**src/rtl/debug_clk_ctrl_pkg.sv**
```systemverilog
// Shared command codes, response bytes and FSM encodings for the debug clock command front-end.
// No logic; constants only.
package debug_clk_ctrl_pkg;

    localparam logic [7:0] CMD_DIV  = 8'h44;  // 'D'
    localparam logic [7:0] CMD_MODE = 8'h4D;  // 'M'
    localparam logic [7:0] CMD_STEP = 8'h53;  // 'S'
    localparam logic [7:0] CMD_STAT = 8'h3F;  // '?'
    localparam logic [7:0] ACK      = 8'h06;
    localparam logic [7:0] NAK      = 8'h15;

    typedef enum logic [2:0] {
        ST_IDLE,
        ST_ARG,
        ST_EXEC,
        ST_STEP,
        ST_RESP
    } state_t;

    typedef enum logic [1:0] {
        PG_IDLE,
        PG_HI,
        PG_LO
    } pg_state_t;

endpackage

```
**src/rtl/debug_clk_ctrl_step_pulse_gen.sv**
```systemverilog
// Emits N pulses, PULSE_CYCLES high then PULSE_CYCLES low each; first pulse rises the cycle after start.
// done strobes during the last low cycle; no backpressure, start is ignored while running.
module step_pulse_gen
    import debug_clk_ctrl_pkg::*;
#(
    parameter int PULSE_CYCLES = 4
) (
    input  logic       clk,
    input  logic       reset,
    input  logic       start,
    input  logic [7:0] count,
    output logic       pulse,
    output logic       done
);

    localparam int CW = $clog2(PULSE_CYCLES + 1);

    pg_state_t      phase, phase_nxt;
    logic [CW-1:0]  cnt;
    logic [7:0]     left;
    logic           cnt_last;

    assign cnt_last = (cnt == CW'(PULSE_CYCLES - 1));

    always_comb begin
        phase_nxt = phase;
        done      = 1'b0;
        case (phase)
            PG_IDLE: if (start && count != 8'd0) phase_nxt = PG_HI;
            PG_HI:   if (cnt_last) phase_nxt = PG_LO;
            PG_LO: begin
                if (cnt_last) begin
                    if (left == 8'd1) begin
                        done      = 1'b1;
                        phase_nxt = PG_IDLE;
                    end else begin
                        phase_nxt = PG_HI;
                    end
                end
            end
            default: phase_nxt = PG_IDLE;
        endcase
    end

    // pulse is its own flop so the divider never sees a decode glitch
    always_ff @(posedge clk) begin
        if (reset) begin
            phase <= PG_IDLE;
            cnt   <= '0;
            left  <= 8'd0;
            pulse <= 1'b0;
        end else begin
            phase <= phase_nxt;
            pulse <= (phase_nxt == PG_HI);
            if (phase_nxt != phase || phase == PG_IDLE)
                cnt <= '0;
            else
                cnt <= cnt + 1'b1;
            if (phase == PG_IDLE && start)
                left <= count;
            else if (phase == PG_LO && cnt_last)
                left <= left - 8'd1;
        end
    end

endmodule

```
**src/rtl/debug_clk_ctrl.sv**
```systemverilog
// UART command parser driving the debug clock divider; registers commit 1 cycle after the last arg byte.
// RX has no backpressure (bytes outside IDLE/ARG are dropped); the reply byte is held until tx_ready.
module debug_clk_ctrl
    import debug_clk_ctrl_pkg::*;
#(
    parameter int          COUNTER_BITS    = 32,
    parameter logic [31:0] DEFAULT_DIVIDER = 32'd100,
    parameter int          PULSE_CYCLES    = 4,
    parameter int          TIMEOUT_CYCLES  = 1_000_000
) (
    input  logic                    clk,
    input  logic                    reset,
    input  logic [7:0]              rx_data,
    input  logic                    rx_valid,
    output logic [7:0]              tx_data,
    output logic                    tx_valid,
    input  logic                    tx_ready,
    output logic                    option,
    output logic                    out_enable,
    output logic [COUNTER_BITS-1:0] divider,
    output logic                    pulse,
    output logic                    busy
);

    localparam int NB = COUNTER_BITS / 8;
    localparam int TW = $clog2(TIMEOUT_CYCLES + 1);

    state_t                  state, state_nxt;
    logic [7:0]              cmd;
    logic [COUNTER_BITS-1:0] arg;
    logic [1:0]              arg_idx, arg_need;
    logic [TW-1:0]           tmo_cnt;
    logic                    arg_last, tmo_hit;
    logic                    step_start, step_done;

    assign arg_last = rx_valid && (arg_idx == arg_need);
    assign tmo_hit  = !rx_valid && (tmo_cnt == TW'(TIMEOUT_CYCLES - 1));
    assign tx_valid = (state == ST_RESP);
    assign busy     = (state != ST_IDLE);

    always_ff @(posedge clk) begin
        if (reset) state <= ST_IDLE;
        else       state <= state_nxt;
    end

    always_comb begin
        state_nxt  = state;
        step_start = 1'b0;
        case (state)
            ST_IDLE: begin
                if (rx_valid) begin
                    if (rx_data == CMD_DIV || rx_data == CMD_MODE || rx_data == CMD_STEP)
                        state_nxt = ST_ARG;
                    else
                        state_nxt = ST_RESP;
                end
            end
            ST_ARG: begin
                if (arg_last)     state_nxt = ST_EXEC;
                else if (tmo_hit) state_nxt = ST_RESP;
            end
            ST_EXEC: begin
                if (cmd == CMD_STEP && arg[7:0] != 8'd0) begin
                    step_start = 1'b1;
                    state_nxt  = ST_STEP;
                end else begin
                    state_nxt = ST_RESP;
                end
            end
            ST_STEP: if (step_done) state_nxt = ST_RESP;
            ST_RESP: if (tx_ready) state_nxt = ST_IDLE;
            default: state_nxt = ST_IDLE;
        endcase
    end

    always_ff @(posedge clk) begin
        if (reset) begin
            cmd        <= 8'd0;
            arg        <= '0;
            arg_idx    <= 2'd0;
            arg_need   <= 2'd0;
            tmo_cnt    <= '0;
            tx_data    <= 8'd0;
            option     <= 1'b0;
            out_enable <= 1'b0;
            divider    <= DEFAULT_DIVIDER[COUNTER_BITS-1:0];
        end else begin
            case (state)
                ST_IDLE: begin
                    if (rx_valid) begin
                        cmd      <= rx_data;
                        arg      <= '0;
                        arg_idx  <= 2'd0;
                        arg_need <= (rx_data == CMD_DIV) ? 2'(NB - 1) : 2'd0;
                        tmo_cnt  <= '0;
                        if (rx_data == CMD_STAT)
                            tx_data <= {6'b0, out_enable, option};
                        else
                            tx_data <= NAK;
                    end
                end
                ST_ARG: begin
                    if (rx_valid) begin
                        arg[8*arg_idx +: 8] <= rx_data;
                        arg_idx             <= arg_idx + 2'd1;
                        tmo_cnt             <= '0;
                    end else begin
                        tmo_cnt <= tmo_cnt + 1'b1;
                    end
                end
                ST_EXEC: begin
                    // every argument lands on this single edge so the divider never sees a half-written value
                    tx_data <= ACK;
                    if (cmd == CMD_DIV)
                        divider <= (arg < COUNTER_BITS'(2)) ? COUNTER_BITS'(2) : arg;
                    if (cmd == CMD_MODE) begin
                        option     <= arg[0];
                        out_enable <= arg[1];
                    end
                end
                default: ;
            endcase
        end
    end

    step_pulse_gen #(
        .PULSE_CYCLES (PULSE_CYCLES)
    ) u_step (
        .clk   (clk),
        .reset (reset),
        .start (step_start),
        .count (arg[7:0]),
        .pulse (pulse),
        .done  (step_done)
    );

endmodule

```
**config.mk**
```make
export PLATFORM = asap7
export DESIGN_NAME = debug_clk_ctrl
export DESIGN_NICKNAME = d
export VERILOG_FILES = /design/src/rtl/debug_clk_ctrl_pkg.sv /design/src/rtl/debug_clk_ctrl_step_pulse_gen.sv /design/src/rtl/debug_clk_ctrl.sv
export SDC_FILE = /design/constraint.sdc
export NUM_CORES = 1
export LEC_CHECK = 0
export BUFFER_PORTS_ARGS = -buffer_cell BUFx2_ASAP7_75t_R
export CORE_UTILIZATION = 60
export CORNER = BC
export DETAILED_ROUTE_END_ITERATION = 10
export PLACE_DENSITY_LB_ADDON = 0.12
export SLEW_MARGIN = 5
export SYNTH_ARGS = -nofsm -noshare
export SYNTH_HDL_FRONTEND = slang
export SYNTH_SLANG_ARGS = --single-unit
```
**constraint.sdc**
```tcl
# times in ps, capacitances in fF
create_clock -name clk -period 447 [get_ports clk]
set_input_delay 44.7 -clock clk [delete_from_list [all_inputs] [get_ports clk]]
set_output_delay 44.7 -clock clk [all_outputs]
set_load 3 [all_outputs]
```
==> qor.yml, run 1 <==
outcome: "finished, final reports clean"
post-route-period-util_pct: 60.3
yosysMostFrequentCell: "DFFHQNx1"
crit_chain: "NAND2x2 -> OR4x1 -> OR4x2 -> OR3x1 -> NAND2x1 -> OA211x2"
ys.warnings.count: 1
syn-instance-count: 629
min_path_cells: 2
path_delay_family: "simple AND/OR/NAND/NOR gates"
ys.flop_type: "DFFHQNx1"
place_inst: 731
synth-seq-area-share_pct: 42.3
cp_max_fo: 19
grt_util_m4_pct: 3.01
drt-total-wl_um: 1480
ys_types: 35
drt_iter0_markers: 116
maxSlewHeadroom_pct: 43.5
place.gp.congestion: 0.576
rsz0062_at_grt: "false"
grt-busiest-layer: "M2"
cts_tree: "built"
drc: 0
synthArstFlopShare_pct: 0
cpMaxStageDelayCell: "OR3x1"
synthTopCellsByCount: "DFFHQNx1, INVx1, NAND2x1, OA211x2, NOR2x1"
critPathKind: "reg -> reg"
dp_hpwl_um: 1060
timing.fmax_mhz: 3710
gr-total-overflow: 0
dieArea_um2: 185
routedWlPerCell_um: 1.94
worst_setup_path_end_kind: "register"
cts_root_buffer: "BUFx4"
drv_cap: 0
period_minus_slack_ps: 269
max_stage_delay_ps: 66
timing.final.ws_setup_ps: 178
crit_arrival_ps: 320
netlist_area_um2: 80.7
finalClockSkew_ps: 3.83
holdBufCountCts: 0
track_usage_pct: 10.1
ant_nets: 0
cts_buffers: 17
nNetsFinal: 678
reg2reg_from: "state[0]"
area.growth.synth_to_final_pct: 11.0
syn_avg_cell_area_um2: 0.128
antenna_cells_inserted: 0
place_ws_ps: 180
htreeDepth: 4
place_area_um2: 83.9
m2_usage_pct: 21.4
via_per_inst: 7.17
drv_slew: 0
fin_cells: 762
ff2ff_path_depth: 6
utilization_pct: 68.4
critPathBufInv: 0
hold_viol: 0
min_to: "arg[30]"
synth_top_area_cell: "DFFHQNx1"
p_per_area_nw_per_um2: 12900
clock_latency_ps: 61
synth_top_area_share_pct: 42.3
rows: 42
die_h_um: 13.6
dr.pass1.iters: 4
core_area_um2: 131
required_ps: 497
r2r_setup_slack_ps: 178
start_util_pct: 61.6
cp-start-kind: "register"
clk_pin_slew_ps: 11
drive_gt1_share_pct: 32.3
hp-start: "rx_data[6]"
clockBufferDepth: 2
finalSetupTns_ps: 0
tightest_slew_ps: 181
peakVddDrop_v: 0.00427
grt_pass1_wl_um: 2360
grt_max_degree: 46
use_m3_pct: 21.4
postCtsResizedCells: 0
pin_count: 57
die_w_um: 13.6
port_buffers: 52
postCtsSetupBuffers: 0
setup_viol: 0
grt_pass1_vias: 5012
ys_ff_latch: 117
r2r-end: "divider[25]"
clock_sinks: 117
p_leak_nw: 59.6
final_cell_area_um2: 89.6
min_path_type: "in -> reg"
synth_area_leaders: "DFFHQNx1, NAND2x1, OA211x2"
vias: 5462
[registers in the layout, summed over array words and instances, names as in the netlist]
signal        count
tx_data           4
option            1
arg_idx           2
u_step.left       8
u_step.phase      1
tmo_cnt          20
state             3
arg              32
divider          32
out_enable        1
arg_need          1
cmd               8
u_step.pulse      1
u_step.cnt        3
[layout by cell type (no fill, tap or decap), types with 14 or more instances in the layout]
master / n
AND2x2: 22
AND3x1: 23
AND4x1: 17
AO21x1: 21
BUFx10: 16
BUFx2: 53
DFFHQNx1: 117
INVx1: 85
NAND2x1: 71
NOR2x1: 37
OA211x2: 47
OA21x2: 32
OR2x2: 14
OR3x1: 23
[area by class of cell]
| type | instances | area, um^2 |
|---|---|---|
| timing repair buffer | 54 | 3.97 |
| tie | 4 | 0.175 |
| tap | 84 | 2.45 |
| multi-input combinational | 386 | 39.4 |
| fill | 688 | 41.4 |
| inverter | 86 | 3.78 |
| clock buffer | 27 | 5.39 |
| clock inverter | 4 | 0.292 |
| sequential | 117 | 34.1 |
[power by group]
group	total, mW	switching (mW)	internal, mW
Sequential	0.451	0.0217	0.429
Clock	0.503	0.164	0.338
Combinational	0.198	0.120	0.0780
Total	1.15	0.306	0.845
[metal layers]
| metal | routed length (um) | part of all wire, % |
|---|---|---|
| M2 | 554 | 37 |
| M3 | 757 | 51 |
| M4 | 124 | 8.4 |
| M5 | 43 | 2.9 |
| M6 | 0 | 0 |
| M7 | 0 | 0 |
[per-stage QoR]
stage / hold WS, ps / total power, mW
6_report: 7.37 / 1.15
4_1_cts: 6.20 / 1.16
3_5_place_dp: 45.3 / 0.658
2_1_floorplan: 39.1 / 0.640
3_3_place_gp: 45.3 / 0.657
5_1_grt: 5.38 / 1.18
[worst reg2reg max path, delay by kind of cell (launching register included)]
kind,cells,stage delay (ps)
AOI/OAI and AO/OA,1,22
and+or+nand+nor,5,177
DFF,1,61
[cell families after synthesis]
family,after synthesis,synth area share (%)
simple gates,233,26.5
buf+inv,125,8.85
other cells,1,0.0542
flops,117,42.3
compound gates,141,19.9
xor+xnor,12,2.38
[how the worst max path moves through the flow]
stage,start,endpoint,cells after the start
floorplan,state[2],divider[5],8
global placement,state[0],divider[0],6
detailed placement,state[0],divider[0],6
CTS,state[0],divider[0],6
global route,state[0],divider[4],5
finish,state[0],divider[25],6
Power figures use the tool's default switching activity.
==> inputs of run 2 (changes only) <==
Settings changed: CORE_UTILIZATION 60 to 54.
Clock period 447 ps to 230 ps, I/O delays scaled along.
==> qor.yml, run 2 (same netlist as run 1, synthesis figures left out) <==
port_buffers: 52
rsz0062_at_grt: "false"
drv_cap: 0
rows: 44
grt-busiest-layer: "M2"
hold_slack_ps: 1.90
cts_buffers: 17
min_path_type: "in -> reg"
area.growth.synth_to_final_pct: 15.0
postCtsResizedCells: 0
ant_nets: 0
grt_util_m4_pct: 3.23
cts_root_buffer: "BUFx4"
cpMaxStageDelayCell: "DFFHQNx1"
p_per_area_nw_per_um2: 23800
pin_count: 57
antenna_cells_inserted: 0
outcome: "finished, final reports clean"
top_regs: "arg x32, divider x32, tmo_cnt x20"
place_area_um2: 86.4
dp_hpwl_um: 1140
cp_max_fo: 8
drt_iter0_markers: 153
gr-total-overflow: 0
finalSetupTns_ps: 0
track_usage_pct: 9.95
die_h_um: 14.2
drive_gt1_share_pct: 36.3
min_to: "arg[29]"
drv_slew: 0
nNetsFinal: 720
finalClockSkew_ps: 3.57
worst_setup_path_end_kind: "register"
post-route-period-util_pct: 95.4
peakVddDrop_v: 0.00663
tightest_slew_ps: 99.3
hp-start: "rx_data[5]"
required_ps: 281
critPathKind: "reg -> reg"
place.gp.congestion: 0.557
layout_common_cells: "DFFHQNx1, INVx1, NAND2x1"
clockBufferDepth: 2
core_area_um2: 144
cts_tree: "built"
place_inst: 760
timing.fmax_mhz: 4560
grt_pass1_wl_um: 2530
htreeDepth: 4
crit_chain: "BUFx3 -> NAND2x1 -> OR2x2 -> NOR2x1 -> AO21x1 -> OAI22x1 -> AND2x2"
maxSlewHeadroom_pct: 69.0
final_common_cell: "DFFHQNx1"
period_minus_slack_ps: 219
final_cell_area_um2: 92.9
max_stage_delay_ps: 44
start_util_pct: 55.9
p_total_mw: 2.21
clk_pin_slew_ps: 10
grt_max_degree: 30
crit_arrival_ps: 271
r2r-end: "arg[15]"
grt_pass1_vias: 5280
drt-total-wl_um: 1580
clock_sinks: 117
dieArea_um2: 202
drc: 0
r2r_setup_slack_ps: 11
p_leak_nw: 63.3
min_path_cells: 3
cp-start-kind: "register"
dr.pass1.iters: 4
m2_usage_pct: 21.5
clock_latency_ps: 61
setup_viol: 0
use_m3_pct: 20.7
reg2reg_from: "state[2]"
die_w_um: 14.2
hold_viol: 0
vias: 5691
ff2ff_path_depth: 7
via_per_inst: 7.04
fin_cells: 808
routedWlPerCell_um: 1.96
==> run 2: cell types whose count changed in the layout (fill, tap and decap cells not counted) <==
cell / change
BUFx24: -1
BUFx3: +22
BUFx4f: +1
BUFx2: +17
BUFx12: -1
INVx5: +1
BUFx6f: +3
==> run 2: through the flow <==
stage / util (%) / setup slack [ps]
finish: 64.3 / 10.6
global route: 64.3 / 3.44
CTS: 64.1 / 9.48
detailed placement: 59.9 / 7.16
global placement: 59.9 / 12.1
floorplan: - / 1.68
==> run 2: power breakdown <==
part / switching (mW) / total (mW) / internal, mW / leakage (nW)
logic: 0.259 / 0.441 / 0.183 / 39.4
clock network: 0.325 / 0.909 / 0.584 / 4.79
registers: 0.0286 / 0.862 / 0.834 / 19.1
==> run 2: what timing repair did <==
item	4_1_cts	5_1_grt
hold buffers	12	5
setup endpoints to repair	0	0
hold endpoints to repair	23	5
setup buffers	0	0
==> run 2: how the worst max path moves through the flow <==
stage              from          end  slack, ps  depth (start not counted)
3_3_place_gp   state[2]  tmo_cnt[16]         12                          7
6_report       state[2]      arg[15]         11                          7
5_1_grt        state[2]         busy          3                          4
2_1_floorplan  state[2]   divider[6]          2                          8
3_5_place_dp   state[2]  tmo_cnt[16]          7                          7
4_1_cts        state[2]         busy          9                          4
==> run 2: area by class of cell <==
cell class	count	area, um^2
Tie cell	4	0.175
Clock inverter	5	0.394
Clock buffer	26	4.84
Tap cell	88	2.57
Timing Repair Buffer	96	7.57
Sequential cell	117	34.1
Fill cell	774	51.5
Multi-Input combinational cell	386	39.4
Inverter	86	3.78
==> run 2: critical path, delay by kind of cell, from the launching register on <==
family	cells	cell delay (ps)
AO/OA/AOI/OAI	2	59
buffers and inverters	1	21
flip-flops	1	44
AND/OR/NAND/NOR	4	83
==> run 2: metal layers <==
metal | up-vias | part of all wire (%) | wire [um]
M6 | 0 | 0 | 0
M4 | 49 | 8.0 | 127
M7 | - | 0 | 0
M3 | 275 | 51 | 810
M2 | 3089 | 38 | 602
M5 | 0 | 2.5 | 39
M1 | 2278 | - | -
==> inputs of run 3 (changes only) <==
Settings changed: SYNTH_HIERARCHICAL set to 1, SYNTH_MINIMUM_KEEP_SIZE set to 0.
==> qor.yml, run 3 <==
outcome: "finished, final reports clean"
layout_common_cells: "DFFHQNx1, INVx1, BUFx2"
period_minus_slack_ps: 224
setup_viol: 0
synth_top_area_share_pct: 42.1
start_util_pct: 54.6
top_regs: "arg x32, divider x32, tmo_cnt x20"
min_path_type: "in -> reg"
yosysMostFrequentCell: "DFFHQNx1"
ant_nets: 0
routedWlPerCell_um: 1.92
ys_types: 38
vias: 5776
cts_buffers: 17
via_per_inst: 7.06
drt_iter0_markers: 146
die_h_um: 14.2
antenna_cells_inserted: 0
grt_max_degree: 29
hp-start: "rx_data[0]"
peakVddDrop_v: 0.00821
clk_pin_slew_ps: 11
synth-seq-area-share_pct: 42.1
grt_util_m4_pct: 3.08
ff2ff_path_depth: 9
dp_hpwl_um: 1100
worst_setup_path_end_kind: "output port"
crit_arrival_ps: 201
dr.pass1.iters: 3
p_leak_nw: 65.2
maxSlewHeadroom_pct: 68.4
ys.flop_type: "DFFHQNx1"
syn-instance-count: 631
pin_count: 57
post-route-period-util_pct: 97.3
grt_pass1_vias: 5377
syn_avg_cell_area_um2: 0.128
switching_share_pct: 26.0
m2_usage_pct: 22.9
reg2reg_from: "cmd[3]"
p_int_mw: 1.71
ys_ff_latch: 117
htreeDepth: 4
netlist_area_um2: 81.0
power_frac_seq_pct: 37.6
core_area_um2: 148
finalClockSkew_ps: 3.81
place_inst: 769
grt_pass1_wl_um: 2510
required_ps: 207
gr-total-overflow: 0
clkPwrFrac_pct: 44.4
drv_slew: 0
die_w_um: 14.2
port_buffers: 52
critPathKind: "reg -> out"
cts_root_buffer: "BUFx4"
grt-busiest-layer: "M2"
clock_sinks: 117
track_usage_pct: 9.78
drive_gt1_share_pct: 37.2
final_common_cell: "DFFHQNx1"
area.growth.synth_to_final_pct: 16.9
p_switching_mw: 0.601
cts_tree: "built"
cp-startpoint: "state[0]"
synthArstFlopShare_pct: 0
rows: 45
clockBufferDepth: 2
p_per_area_nw_per_um2: 24400
drv_cap: 0
drt-total-wl_um: 1570
timing.fmax_mhz: 4470
synth_area_leaders: "DFFHQNx1, NAND2x1, OA211x2"
min_path_cells: 3
clock_latency_ps: 61
combPwrFrac_pct: 17.9
ys.warnings.count: 33
cp_max_fo: 6
use_m3_pct: 18.8
rsz0062_at_grt: "false"
place.gp.congestion: 0.567
cp-start-kind: "register"
fin_cells: 818
synthTopCellsByCount: "DFFHQNx1, INVx1, NAND2x1, OA211x2, AND2x2"
nNetsFinal: 728
finalSetupTns_ps: 0
tightest_slew_ps: 101
hold_viol: 0
dieArea_um2: 203
drc: 0
synth_top_area_cell: "DFFHQNx1"
==> run 3: changes by cell type after synthesis, sizes merged, moves of 8 or more <==
cell   before  now
OR3        24   15
NOR2       37   29
OAI22       9    1
AO32        1   13
NAND2      72   61
OR5         3   11
OA21       32   19
INV        86   95
AND2       22   42
==> run 3: path summary, 6_finish.rpt <==
kind / to / slack, ps
worst min register to register: u_step/left[1] / 42
worst max-delay path: busy / 6
worst min-delay path: arg[24] / 3
worst max register to register: u_step/left[4] / 7
==> run 3: cells by family after synthesis <==
kind of cell	Yosys count	synth area share (%)
AO/OA/AOI/OAI	136	19.3
other	1	0.0540
XOR/XNOR	14	2.77
buffers and inverters	133	9.00
AND/OR/NAND/NOR	230	26.8
flip-flops	117	42.1
==> run 3: critical path, cell delays in order, from the launching register on <==
cell	delay (ps)
DFFHQNx1	42
BUFx3	19
AND3x1	28
BUFx3	21
INVx1	10
BUFx2	19
==> run 3: per-stage QoR <==
stage	instance area [um^2]	total power, mW	hold WS (ps)	setup WS, ps	utilization, %
4_1_cts	94.5	2.31	0.174	0.729	63.7
2_1_floorplan	81.2	1.23	17.7	2.33	-
6_report	94.7	2.31	3.29	6.19	63.9
5_1_grt	94.7	2.37	0.159	0.453	63.9
3_5_place_dp	87.4	1.29	41.8	8.75	58.9
3_3_place_gp	87.4	1.29	40.3	12.3	58.9
==> run 3: power by group through the flow <==
stage / sequential, mW / clock [mW] / combinational [mW]
2_1_floorplan: 0.886 / 0 / 0.341
3_3_place_gp: 0.893 / 0 / 0.394
3_5_place_dp: 0.894 / 0 / 0.399
4_1_cts: 0.871 / 1.03 / 0.406
5_1_grt: 0.871 / 1.06 / 0.433
6_report: 0.869 / 1.03 / 0.415
==> run 3: per-layer routing <==
metal	wire, um	vias to the layer above
M7	0	-
M2	641	3132
M3	752	277
M5	44	0
M1	-	2319
M6	0	0
M4	132	48
==> run 3: timing repair <==
| item | CTS | global route |
|---|---|---|
| hold buffers | 16 | 0 |
| resized for setup | 0 | 1 |
| hold endpoints to repair | 35 | 0 |
| setup buffers | 0 | 2 |
| endpoints found under the setup margin | 0 | 2 |
==> run 3: layout make-up <==
class                      instances  area, um^2
timing repair buffer             101        8.08
inverter                          95        4.16
clock buffer                      28        5.76
fill                             785        53.6
tie                                4       0.175
multi-input combinational        380        39.6
sequential                       117        34.1
clock inverter                     3       0.219
tap                               90        2.62
